==> config.mk <==
export PLATFORM = ihp-sg13g2
export DESIGN_NAME = pattern_select_counter
export DESIGN_NICKNAME = d
export VERILOG_FILES = /design/src/rtl/life_pkg.sv /design/src/rtl/key_conditioner.sv /design/src/rtl/pattern_select_counter.sv
export SDC_FILE = /design/constraint.sdc
export NUM_CORES = 1
export LEC_CHECK = 0
export ABC_AREA = 1
export BUFFER_PORTS_ARGS = -buffer_cell sg13g2_buf_1
export CAP_MARGIN = 20
export CORE_ASPECT_RATIO = 0.5
export CORE_UTILIZATION = 33
export DETAILED_ROUTE_END_ITERATION = 8
export SLEW_MARGIN = 40
export SYNTH_ARGS = -nofsm -noshare
export SYNTH_HDL_FRONTEND = slang
export SYNTH_SLANG_ARGS = --single-unit
export TNS_END_PERCENT = 1
==> constraint.sdc <==
create_clock -name clk -period 2.04 [get_ports clk]
set_input_delay 0.102 -clock clk [delete_from_list [all_inputs] [get_ports clk]]
set_output_delay 0.102 -clock clk [all_outputs]
set_load 0.03 [all_outputs]
==> src/rtl/life_pkg.sv <==
// ---------------------------------------------------------------------------
// life_pkg
// Shared types and constants for the pattern-select path that feeds the
// HEX4/HEX5 pattern-count display and the Life board pattern ROM.
//   PAT_W        width of a pattern index (display and ROM address use it too)
//   sel_state_t  load-handshake FSM states of pattern_select_counter
//   wrap_step()  one up/down step of the pattern index with wrap-around
// ---------------------------------------------------------------------------
package life_pkg;

    localparam int PAT_W = 4;

    typedef enum logic [1:0] {
        SEL_IDLE,
        SEL_REQ,
        SEL_WAIT
    } sel_state_t;

    // Step the index by one in either direction, wrapping inside 0..num-1.
    function automatic logic [PAT_W-1:0] wrap_step(
        input logic [PAT_W-1:0] cur,
        input logic             up,
        input int unsigned      num
    );
        logic [PAT_W-1:0] last;
        last = PAT_W'(num - 1);
        if (up) begin
            return (cur == last) ? '0 : cur + PAT_W'(1);
        end
        return (cur == '0) ? last : cur - PAT_W'(1);
    endfunction

endpackage

==> src/rtl/key_conditioner.sv <==
// ---------------------------------------------------------------------------
// key_conditioner
// Turns one raw active-low push button into a one-cycle step pulse:
// synchroniser, press-edge detect and a hold-to-repeat timer.
//   clk         system clock
//   reset       synchronous, active-low
//   key_n       raw button, active-low, asynchronous to clk
//   other_held  the other button is currently held (suppresses auto-repeat)
//   held        this button is held (synchronised, active-high)
//   step        registered one-cycle pulse per press or repeat tick
// ---------------------------------------------------------------------------
module key_conditioner #(
    parameter int unsigned SYNC_STAGES = 2,
    parameter int unsigned REPEAT_DLY  = 25,
    parameter int unsigned REPEAT_RATE = 10
) (
    input  logic clk,
    input  logic reset,
    input  logic key_n,
    input  logic other_held,
    output logic held,
    output logic step
);

    localparam int unsigned CNT_MAX = (REPEAT_DLY > REPEAT_RATE) ? REPEAT_DLY : REPEAT_RATE;
    localparam int          CNT_W   = $clog2(CNT_MAX + 1) + 1;

    logic [SYNC_STAGES-1:0] sync_q, sync_d;
    logic                   last_n_q, last_n_d;
    logic [CNT_W-1:0]       cnt_q, cnt_d;
    logic                   repeating_q, repeating_d;
    logic                   step_q, step_d;

    logic level;
    logic press;
    logic alone;
    logic repeat_hit;

    always_comb begin
        sync_d   = {sync_q[SYNC_STAGES-2:0], key_n};
        level    = ~sync_q[SYNC_STAGES-1];
        // Previous synced raw level; "released" (1) means this cycle's 1 is a new press.
        last_n_d = sync_q[SYNC_STAGES-1];
        press    = level & last_n_q;
        alone    = level & ~other_held;

        // Hold timer: counts held cycles while this key alone is down. The first
        // tick waits REPEAT_DLY, later ticks REPEAT_RATE; any release or a
        // both-keys chord clears it.
        cnt_d       = '0;
        repeating_d = 1'b0;
        repeat_hit  = 1'b0;
        if ((REPEAT_DLY > 0) && alone) begin
            if (repeating_q ? (cnt_q == CNT_W'(REPEAT_RATE)) : (cnt_q == CNT_W'(REPEAT_DLY))) begin
                repeat_hit  = 1'b1;
                cnt_d       = CNT_W'(1);
                repeating_d = 1'b1;
            end else begin
                cnt_d       = cnt_q + CNT_W'(1);
                repeating_d = repeating_q;
            end
        end

        step_d = press | repeat_hit;
    end

    always_ff @(posedge clk) begin
        if (!reset) begin
            sync_q      <= '1;
            last_n_q    <= 1'b1;
            cnt_q       <= '0;
            repeating_q <= 1'b0;
            step_q      <= 1'b0;
        end else begin
            sync_q      <= sync_d;
            last_n_q    <= last_n_d;
            cnt_q       <= cnt_d;
            repeating_q <= repeating_d;
            step_q      <= step_d;
        end
    end

    assign held = level;
    assign step = step_q;

endmodule

==> src/rtl/pattern_select_counter.sv <==
// ---------------------------------------------------------------------------
// pattern_select_counter
// Selects a Life pattern index from the next/prev keys and asks the board to
// load it through a req/ack handshake. Key steps are ignored while a load is
// in flight (they are dropped, not queued).
//   clk            system clock
//   reset          synchronous, active-low
//   key_next_n     raw KEY, active-low; press = next pattern
//   key_prev_n     raw KEY, active-low; press = previous pattern
//   load_ack       one-cycle pulse: board has latched pattern_count
//   pattern_count  registered pattern index 0..NUM_PATTERNS-1
//   load_req       high from the request until load_ack
//   busy           high while a load handshake is in progress
// ---------------------------------------------------------------------------
module pattern_select_counter
    import life_pkg::*;
#(
    parameter int unsigned NUM_PATTERNS = 10,
    parameter int unsigned SYNC_STAGES  = 2,
    parameter int unsigned REPEAT_DLY   = 25,
    parameter int unsigned REPEAT_RATE  = 10
) (
    input  logic             clk,
    input  logic             reset,
    input  logic             key_next_n,
    input  logic             key_prev_n,
    input  logic             load_ack,
    output logic [PAT_W-1:0] pattern_count,
    output logic             load_req,
    output logic             busy
);

    logic step_next, step_prev;
    logic held_next, held_prev;

    key_conditioner #(
        .SYNC_STAGES (SYNC_STAGES),
        .REPEAT_DLY  (REPEAT_DLY),
        .REPEAT_RATE (REPEAT_RATE)
    ) u_key_next (
        .clk        (clk),
        .reset      (reset),
        .key_n      (key_next_n),
        .other_held (held_prev),
        .held       (held_next),
        .step       (step_next)
    );

    key_conditioner #(
        .SYNC_STAGES (SYNC_STAGES),
        .REPEAT_DLY  (REPEAT_DLY),
        .REPEAT_RATE (REPEAT_RATE)
    ) u_key_prev (
        .clk        (clk),
        .reset      (reset),
        .key_n      (key_prev_n),
        .other_held (held_next),
        .held       (held_prev),
        .step       (step_prev)
    );

    sel_state_t       state_q, state_d;
    logic [PAT_W-1:0] count_q, count_d;
    logic             load_req_q, load_req_d;
    logic             busy_q, busy_d;

    always_comb begin
        state_d    = state_q;
        count_d    = count_q;
        load_req_d = load_req_q;
        busy_d     = busy_q;
        case (state_q)
            SEL_IDLE: begin
                // A chord (both steps together) is treated as no input.
                if (step_next ^ step_prev) begin
                    count_d = wrap_step(count_q, step_next, NUM_PATTERNS);
                    busy_d  = 1'b1;
                    state_d = SEL_REQ;
                end
            end
            SEL_REQ: begin
                // One cycle after the count update, so the board never sees
                // load_req with a count that is still changing.
                load_req_d = 1'b1;
                state_d    = SEL_WAIT;
            end
            SEL_WAIT: begin
                if (load_ack) begin
                    load_req_d = 1'b0;
                    busy_d     = 1'b0;
                    state_d    = SEL_IDLE;
                end
            end
            default: begin
                load_req_d = 1'b0;
                busy_d     = 1'b0;
                state_d    = SEL_IDLE;
            end
        endcase
    end

    always_ff @(posedge clk) begin
        if (!reset) begin
            state_q    <= SEL_IDLE;
            count_q    <= '0;
            load_req_q <= 1'b0;
            busy_q     <= 1'b0;
        end else begin
            state_q    <= state_d;
            count_q    <= count_d;
            load_req_q <= load_req_d;
            busy_q     <= busy_d;
        end
    end

    assign pattern_count = count_q;
    assign load_req      = load_req_q;
    assign busy          = busy_q;

endmodule

# Word-level counts from Yosys, hierarchy flattened
# Cells that the tools add are included.
dict set report totals {
  mem_bits_ro 0
  inputBits 5
  latch_bits 0
  ff_bits 30
  memories 0
  mem_bits_rw 0
}
dict set report classes {
  div_mod_pow 0
  n_addsub 4
  n_eq_ne 9
  n_bitwise 14
  n_mux 22
  order_cmp 0
  n_mul 0
  reduce_logical 10
  shifts 0
}
# cell n
set ops {}
lappend ops {{$mux 4} 4}
lappend ops {{$mux 1} 13}
lappend ops {{$add 6x1->6 const B} 2}
lappend ops {{$eq 6x4->1 const B} 2}
lappend ops {{$eq 6x5->1 const B} 2}
lappend ops {{$reduce_and 2->1} 5}
lappend ops {{$not 1->1} 7}
lappend ops {{$pmux 1 s3} 2}
lappend ops {{$pmux 2 s3} 1}
lappend ops {{$reduce_or 3->1} 2}
lappend ops {{$add 4x1->4 const B} 1}
lappend ops {{$and 1x1->1} 4}
lappend ops {{$eq 4x4->1 const B} 1}
lappend ops {{$logic_not 4->1} 1}
lappend ops {{$mux 2} 2}
lappend ops {{$ne 2x2->1 const B} 2}
lappend ops {{$sub 4x1->4 const B} 1}
lappend ops {{$reduce_and 3->1} 1}
lappend ops {{$eq 2x1->1 const B} 1}
lappend ops {{$eq 2x2->1 const B} 1}
lappend ops {{$logic_not 2->1} 1}
lappend ops {{$or 1x1->1} 2}
lappend ops {{$xor 1x1->1} 1}

# Longest topological paths before layout
# Gate-level depths: netlist (run 1).
dict set report logic_depth {
  ltp_word 5
  mapped_depth 8
  depth_no_buf 7
}

# Cells and area by module
# A second synthesis (run 1) with hierarchy kept.
dict set report hier_totals {
  hier_cells 184
  area_unflattened_um2 2830.5
}
# mod n_inst area_per_inst_um2 cells_per_inst
set by_module_without_submodules {}
lappend by_module_without_submodules {key_conditioner 2 950.7 56}
lappend by_module_without_submodules {pattern_select_counter 1 929.0 72}

# Worst setup path before layout (run 1)
# No wires, ideal clock.
dict set report synth_timing {
  kind {register -> register}
  start {register count_q[0], in the netlist pattern_count[0]}
  end {register count_q[2], in the netlist pattern_count[2]}
  required_time_ns 1.920
  setup_time_ns 0.120
  t_arrival_ns 0.739
  setup_slack_ns 1.182
  stages_incl_launch_ff 8
  path_cell_list {dfrbpq_1 > buf_8 > nor2_1 > nor2_1 > nand2b_2 > nand2_2 > nand2_2 > nor2_1}
}
dict set report synth_via {
  elab_chain_len 4
}
# element line_no
set synth_lines {}
lappend synth_lines {{start: declaration} pattern_select_counter.sv:63} ;# logic [PAT_W-1:0] count_q, count_d;
lappend synth_lines {{start signal: assignment} pattern_select_counter.sv:110} ;# count_q <= count_d;
lappend synth_lines {{$add 4x1->4 / $eq 4x4->1 (equally long branches)} life_pkg.sv:28} ;# return (cur == last) ? '0 : cur + PAT_W'(1);
lappend synth_lines {{$mux 4} life_pkg.sv:28}
lappend synth_lines {{$mux 4} life_pkg.sv:27} ;# if (up) begin
lappend synth_lines {{$mux 4 *} life_pkg.sv:30} ;# return (cur == '0) ? last : cur - PAT_W'(1);
# Mark *: on every way between the ends. The rest lies on a longest branch, timed or not. The select of a mux whose other input is x is not followed.
# A chain may end at the register's enable or synchronous reset.

# Worst setup path in the final report (run 1)
# Same ends and word-level chain as after synthesis.

==> results of run 1 <==
-- cell usage in the layout (no fill, tap or decap), drive strengths merged --
master and instances:
a21oi 13, buf 21, dfrbpq 30, inv 20
nand2 31, nand2b 7, nand3 13, nand3b 1
nand4 1, nor2 30, nor2b 2, nor3 2
o21ai 4, tiehi 30, xnor2 7, xor2 3
-- routing by layer --
metal   routed length, µm  GRT usage  up-vias
Metal4                 25          0        0
Metal1                  -          -      613
Metal5                  0          0        -
Metal2               1960     0.0911      423
Metal3               1320     0.0484        6
-- flip-flops by register name, summed over array words and instances (netlist names) --
| register | flops |
|---|---|
| state_q | 2 |
| u_key_next.repeating_q | 1 |
| pattern_count | 4 |
| u_key_prev.repeating_q | 1 |
| u_key_prev.step | 1 |
| u_key_next.cnt_q | 6 |
| load_req | 1 |
| u_key_next.last_n_q | 1 |
| u_key_next.sync_q | 2 |
| busy | 1 |
| u_key_next.step | 1 |
| u_key_prev.last_n_q | 1 |
| u_key_prev.cnt_q | 6 |
| u_key_prev.sync_q | 2 |
-- stage by stage --
step	area [µm²]	hold WS, ns	util
global placement	2880	0.260	0.379
floorplan	2840	0.187	-
detailed placement	2880	0.264	0.379
CTS	3020	0.0405	0.397
finish	3020	0.0435	0.397
global route	3020	0.0241	0.397
-- kinds of logic (layout without fill, tap and decap cells) --
logic type                after synthesis  count (layout)
and+or+nand+nor                        87              87
DFF                                    30              30
buffers and inverters                  20              41
AOI/OAI and AO/OA                      17              17
xor gates and xnor gates               10              10
other                                   1              30
-- layout make-up --
type / instances / area (µm²) / area share
sequential: 30 / 1470 / 0.486
timing repair buffer: 12 / 87.1 / 0.0288
multi-input combinational: 114 / 1010 / 0.333
clock buffer: 9 / 131 / 0.0432
inverter: 18 / 98.0 / 0.0324
clock inverter: 2 / 10.9 / 0.00360
tie: 30 / 218 / 0.0721
-- worst paths after layout --
kind	startpoint	to	slack, ns	cells after the start
max	pattern_count[0]	pattern_count[2]	1.12	6
min	key_prev_n	u_key_prev.sync_q[0]	0.04	2
min reg2reg	u_key_next.sync_q[0]	u_key_next.sync_q[1]	0.27	1
max reg2reg	pattern_count[0]	pattern_count[2]	1.12	6
-- power groups by stage --
stage,combinational (mW),sequential (mW),clock (mW)
after floorplan,0.0428,0.821,0
after global placement,0.0572,0.815,0
after detailed placement,0.0580,0.816,0
after CTS,0.0581,0.808,0.304
after global routing,0.0666,0.808,0.332
final,0.0580,0.808,0.293
==> metrics.txt, run 1 <==
number of slew-limit violations in the final report=0; Max IR drop VDD=4.57 mV; kind of launch point of the worst setup path=flip-flop; post-route fraction of the period consumed by the critical path=0.450; Die Y-Extent=98.1 µm; relative contribution of sequential cells to total power=0.697; worst rel slew slack=0.933; cell with the most instances after synthesis=sg13g2_dfrbpq_1; count of nets after finishing=220; number of instances resized during post-cts repair=0; ranking of synthesized cells by instance count=30 x sg13g2_dfrbpq_1, 29 x sg13g2_nand2_1, 27 x sg13g2_nor2_1; unrepaired setup endpoints after global routing=false; number of iterations in the first detailed-routing pass=4; switching part of the total power=0.150; number of max-fanout violations in the final report=0; Core Area=between 7000 and 8000 µm²; leakage power total=293 nW; Clock H-tree levels=3; part of the Yosys area used for sequential elements=0.559; TAP cells=0; average detailed-routed wire length per instance=15.4 µm; TritonCTS sink count=30; initial antenna violation count=0; proportion of synthesized area in mux cells=0; compound-cell area share of the yosys netlist=0.0587; initial core utilization=0.346; flip-flop cell with the highest count after synthesis=sg13g2_dfrbpq_1; number of global-route vias before repair=1066; Placer Congestion=0.436; final clock skew=0.00193 ns; final WL=3300 µm; CP delay by family, top=simple AND/OR/NAND/NOR gates; via/cell ratio=4.85; global routing usage summed across all routing layers=0.0333; layout cell share with drive strength beyond 1=0.0698; quantity of I/O buffers inserted on ports=10; # DRC=0; cell with the largest stage delay on the worst path=sg13g2_dfrbpq_1; power consumption=1.16 mW; proportion of power drawn by the clock network=0.253; cell chosen for the clock root=sg13g2_buf_4; post-layout worst setup margin=1.12 ns; cell taking the most area after synthesis=sg13g2_dfrbpq_1; grt total ovfl=0; most frequent cell on the critical path=sg13g2_nor2_1; critical-path maximum fanout=6; setup-violating endpoint count in the final report=0; synthesized area=2630 µm²; Seq cells post-synth=30; average cell area after synthesis=15.9 µm²; count of routing violations after the opening detailed-route iteration=95; slew at the pin closest to its max-slew limit=0.169 ns; Syn. warnings=1; Switch Pwr=roughly 0.17 mW; endpoint required time on the critical path=2.14 ns; insertion delay of the later-clocked pin in the worst-skew pair=approximately 0.21 ns; number of top-level pins=11; critical path arrival=1.01 ns; postcts setup bufs=0; wire length of the first global-routing pass=5790 µm; largest net degree at the start of global routing=9; antenna fix cells=0; Horiz. Die Dim=161 µm; HPWL after detailed placement=2570 µm; vias=approximately 1.0k; Critical Setup Path Class=flip-flop to flip-flop; Fin Setup TNS=0 ns; CTS tree=done; final number of hold-violating endpoints=0; top cells by area, synth=sg13g2_dfrbpq_1 56%, sg13g2_nand2_1 8.0%, sg13g2_nor2_1 7.5%; count of nets left with antenna violations after detail routing=0; area of the die=15800 µm²; largest family of logic cells by synthesized area=simple AND/OR/NAND/NOR gates; Final Instance Count excl. Fillers=~220; internal cell power=about 1 mW; simple-gate share of the synthesized area=0.269; final worst path period need=0.918 ns; CTS buffer count=9; count of cell types in the netlist=19; Combinational Power Share=0.050; clock transition at the registers of the reported paths=0.04 ns; Hold Buf Count CTS=0; xor and xnor area share after synthesis=0.0552; path type of the worst min-delay path=primary input to flip-flop; total placed cells including tap cells=around 200; number of fillers in the final layout=490; growth of design area from synthesis to finish=14.9%; worst-case clock buffer depth=2; CP peak stage delay=approximately 0.19 ns; number of maximum-capacitance violations=0; Max Clock Freq=1090 MHz; kind of end point of the critical path=flip-flop; buffering stage count on the worst path with inverters included=1; Synth Instances=165; power per unit of standard cell area=between 300 and 400 nW/µm²; Yosys top cell area share=0.559; pre-CTS setup slack=1.14 ns; standard-cell row count=16; outcome=completed; crit-path cells=buf_1, nor2_1, a21oi_1, a21oi_1, nor2_1, nor2_1
No activity file was read; power rests on OpenSTA's default activity.
==> inputs of run 2 (changes only) <==
ABC_AREA = 0   (was 1)
clock period = 0.86 ns   (was 2.04 ns; I/O delays follow)
==> metrics.txt, run 2 <==
Synth Instances=152 (-7.9%); count of cell types in the netlist=27 (+8); Critical R2R Launch=u_key_next.cnt_q[0]; slew at the pin closest to its max-slew limit=0.176 ns (+0.00698 ns); Yosys top cell area share=0.558 (-0.000746); critical-path maximum fanout=4 (-2); antenna fix cells=0 (unchanged); most frequent standard cell in the layout excluding fill and tap cells=sg13g2_tiehi; Die Y-Extent=98.2 µm (about the same); average detailed-routed wire length per instance=17.3 µm (+13%); Critical R2R Capture=u_key_next.cnt_q[4]; worst-case clock buffer depth=2 (unchanged); ranking of synthesized cells by instance count=30 x sg13g2_dfrbpq_1, 13 x sg13g2_nor3_1, 12 x sg13g2_a21oi_1; buffering stage count on the worst path with inverters included=1 (unchanged); post-route fraction of the period consumed by the critical path=1.03 (+0.577); kind of launch point of the worst setup path=flip-flop; number of top-level pins=11 (unchanged); worst rel slew slack=0.930 (-0.00278); CP peak stage delay=0.20 ns (about the same); insertion delay of the later-clocked pin in the worst-skew pair=0.22 ns (about the same); via/cell ratio=5.06 (+4.4%); CTS tree=done; initial core utilization=0.346 (+0.000477); wire length of the first global-routing pass=6150 µm (+6.2%); power per unit of standard cell area=830 nW/µm² (+120%); unrepaired setup endpoints after global routing=true; number of iterations in the first detailed-routing pass=4 (unchanged); number of max-fanout violations in the final report=0 (unchanged); average cell area after synthesis=17.3 µm² (+8.7%); number of global-route vias before repair=1106 (+3.8%); kind of end point of the critical path=flip-flop; standard-cell row count=16 (unchanged); Combinational Power Share=0.043 (-0.007); pre-CTS setup slack=-0.0150 ns (-1.16 ns); proportion of power drawn by the clock network=0.262 (+0.009); TritonCTS sink count=30 (unchanged); TAP cells=0 (unchanged); path type of the worst min-delay path=primary input to flip-flop; crit-path cells=buf_2, nand3_1, or2_1, xor2_1, nor3_2; Final Instance Count excl. Fillers=224 (+4.2%); number of fillers in the final layout=476 (-2.9%); final WL=3880 µm (+17%); # DRC=0 (unchanged); power consumption=2.74 mW (+140%); Hold Crit Depth=4 (+2); Seq cells post-synth=30 (unchanged); final clock skew=0.00588 ns (+0.00395 ns); total placed cells including tap cells=207 (+1.5%); vias=1133 (+8.7%); Syn. warnings=1 (unchanged); final worst path period need=0.883 ns (-0.0345 ns); most used cells in the layout excluding fill and tap cells=30 x sg13g2_tiehi, 24 x sg13g2_buf_1, 22 x sg13g2_dfrbpq_1; Max Clock Freq=1130 MHz (+3.9%); largest net degree at the start of global routing=9 (unchanged); outcome=finished, violations left; global routing usage summed across all routing layers=0.0352 (+0.00191); startpoint of the tightest hold check path=load_ack; number of slew-limit violations in the final report=0 (unchanged); area of the die=15800 µm² (about the same); cell taking the most area after synthesis=sg13g2_dfrbpq_1; cell with the most instances after synthesis=sg13g2_dfrbpq_1; number of maximum-capacitance violations=0 (unchanged); cell chosen for the clock root=sg13g2_buf_4; Max IR drop VDD=4.76 mV (+4.2%); internal cell power=2.33 mW (+140%); layout cell share with drive strength beyond 1=0.174 (+0.104); initial antenna violation count=0 (unchanged); failing checks=setup timing; Placer Congestion=0.456 (+4.7%); synthesized area=2630 µm² (+0.14%); cell depth of the worst flop-to-flop path=5 (-1); endpoint required time on the critical path=0.95 ns (-1.19 ns); grt total ovfl=0 (unchanged); switching part of the total power=0.151 (+0.000693); count of nets left with antenna violations after detail routing=0 (unchanged); setup-violating endpoint count in the final report=4 (+4); clock transition at the registers of the reported paths=0.04 ns (about the same); Horiz. Die Dim=161 µm (about the same); quantity of I/O buffers inserted on ports=10 (unchanged); CP delay by family, top=simple AND/OR/NAND/NOR gates; top cells by area, synth=sg13g2_dfrbpq_1 56%, sg13g2_xnor2_1 5.0%, sg13g2_nor3_1 4.5%; part of the Yosys area used for sequential elements=0.558 (-0.000746); relative contribution of sequential cells to total power=0.695 (-0.002); count of routing violations after the opening detailed-route iteration=83 (-13%); Core Area=7610 µm² (unchanged); Clock H-tree levels=3 (unchanged); cell with the largest stage delay on the worst path=sg13g2_dfrbpq_2; flip-flop cell with the highest count after synthesis=sg13g2_dfrbpq_1; post-layout worst setup margin=-0.0230 ns (-1.15 ns); final number of hold-violating endpoints=0 (unchanged); setup slack on the worst flop-to-flop path=-0.02 ns (-1.15 ns); count of nets after finishing=229 (+4.1%); HPWL after detailed placement=2810 µm (+9.2%); Switch Pwr=0.414 mW (+140%); critical path arrival=0.97 ns (-0.04 ns); hold-critical path endpoint=state_q[1]; Critical Setup Path Class=flip-flop to flip-flop; CTS buffer count=9 (unchanged); leakage power total=280 nW (-4.6%); growth of design area from synthesis to finish=25.5%
run 2: changes by cell type after synthesis, moves of 3 or more:
cell,delta
sg13g2_a22oi_1,+3
sg13g2_inv_1,-7
sg13g2_nand2_1,-22
sg13g2_nand3_1,-10
sg13g2_nand4_1,+3
sg13g2_nor2_1,-17
sg13g2_nor2b_1,+8
sg13g2_nor3_1,+11
sg13g2_nor4_1,+3
sg13g2_o21ai_1,+7
sg13g2_or2_1,+3
run 2: how the worst max path moves through the flow:
stage / from / endpoint / slack, ns / depth (start not counted)
after floorplan: pattern_count[0] / pattern_count[3] / 0.001 / 4
after global placement: u_key_next.cnt_q[0] / u_key_next.cnt_q[5] / 0.03 / 4
after detailed placement: u_key_next.cnt_q[0] / u_key_next.cnt_q[4] / -0.01 / 4
after CTS: u_key_next.cnt_q[1] / u_key_next.repeating_q / 0.0008 / 4
after global routing: u_key_next.cnt_q[0] / u_key_next.cnt_q[4] / -0.06 / 5
final: u_key_next.cnt_q[0] / u_key_next.cnt_q[4] / -0.02 / 5
run 2: area by class of cell:
class                      count  area [µm²]  share of cell area
timing repair buffer          33         276              0.0835
clock buffer                   9         131              0.0395
multi-input combinational    108        1120               0.338
inverter                      12        68.9              0.0209
sequential                    30        1480               0.449
clock inverter                 2        10.9             0.00329
tie                           30         218              0.0659
run 2: worst reg2reg max path, delay by kind of cell (launching register included):
| family | cells | stage delay, ns |
|---|---|---|
| AND/OR/NAND/NOR | 3 | 0.37 |
| flip-flops | 1 | 0.20 |
| XOR/XNOR | 1 | 0.11 |
| buffers and inverters | 1 | 0.08 |
run 2: metrics by stage:
step | hold WS, ns | cell area [µm²] | util | TNS [ns]
6_report | 0.0370 | 3300 | 0.434 | -0.0582
5_1_grt | 0.0336 | 3300 | 0.434 | -0.457
3_3_place_gp | 0.199 | 3030 | 0.398 | 0
3_5_place_dp | 0.202 | 3030 | 0.398 | -0.0360
2_1_floorplan | 0.116 | 2840 | - | 0
4_1_cts | 0.0283 | 3210 | 0.422 | 0
run 2: routing by layer:
layer	wire length (µm)	track usage
Metal4	53	0
Metal5	0	0
Metal3	1550	0.0550
Metal2	2270	0.0911
run 2: power by group through the flow:
stage	Sequential (mW)	Clock (mW)	Combinational [mW]
global placement	1.92	0	0.105
detailed placement	1.92	0	0.106
finish	1.91	0.719	0.118
CTS	1.90	0.752	0.112
floorplan	1.93	0	0.0611
global route	1.91	0.810	0.132
run 2: cells by family (layout without fill, tap and decap cells):
logic type	count (synthesis)	in the layout	synth area share
xor+xnor	12	12	0.0662
simple gates	68	68	0.234
mux	1	1	0.00689
compound gates	27	27	0.0971
other cells	1	30	0.00276
flops	30	30	0.558
buf+inv	13	56	0.0345
run 2: timing repair:
| action | 4_1_cts | 5_1_grt |
|---|---|---|
| hold buffers | 2 | 0 |
| pin swaps | 0 | 12 |
| gates resized for setup | 2 | 17 |
| setup buffers | 0 | 4 |
| endpoints found under the hold margin | 2 | 0 |
| endpoints found under the setup margin | 4 | 20 |
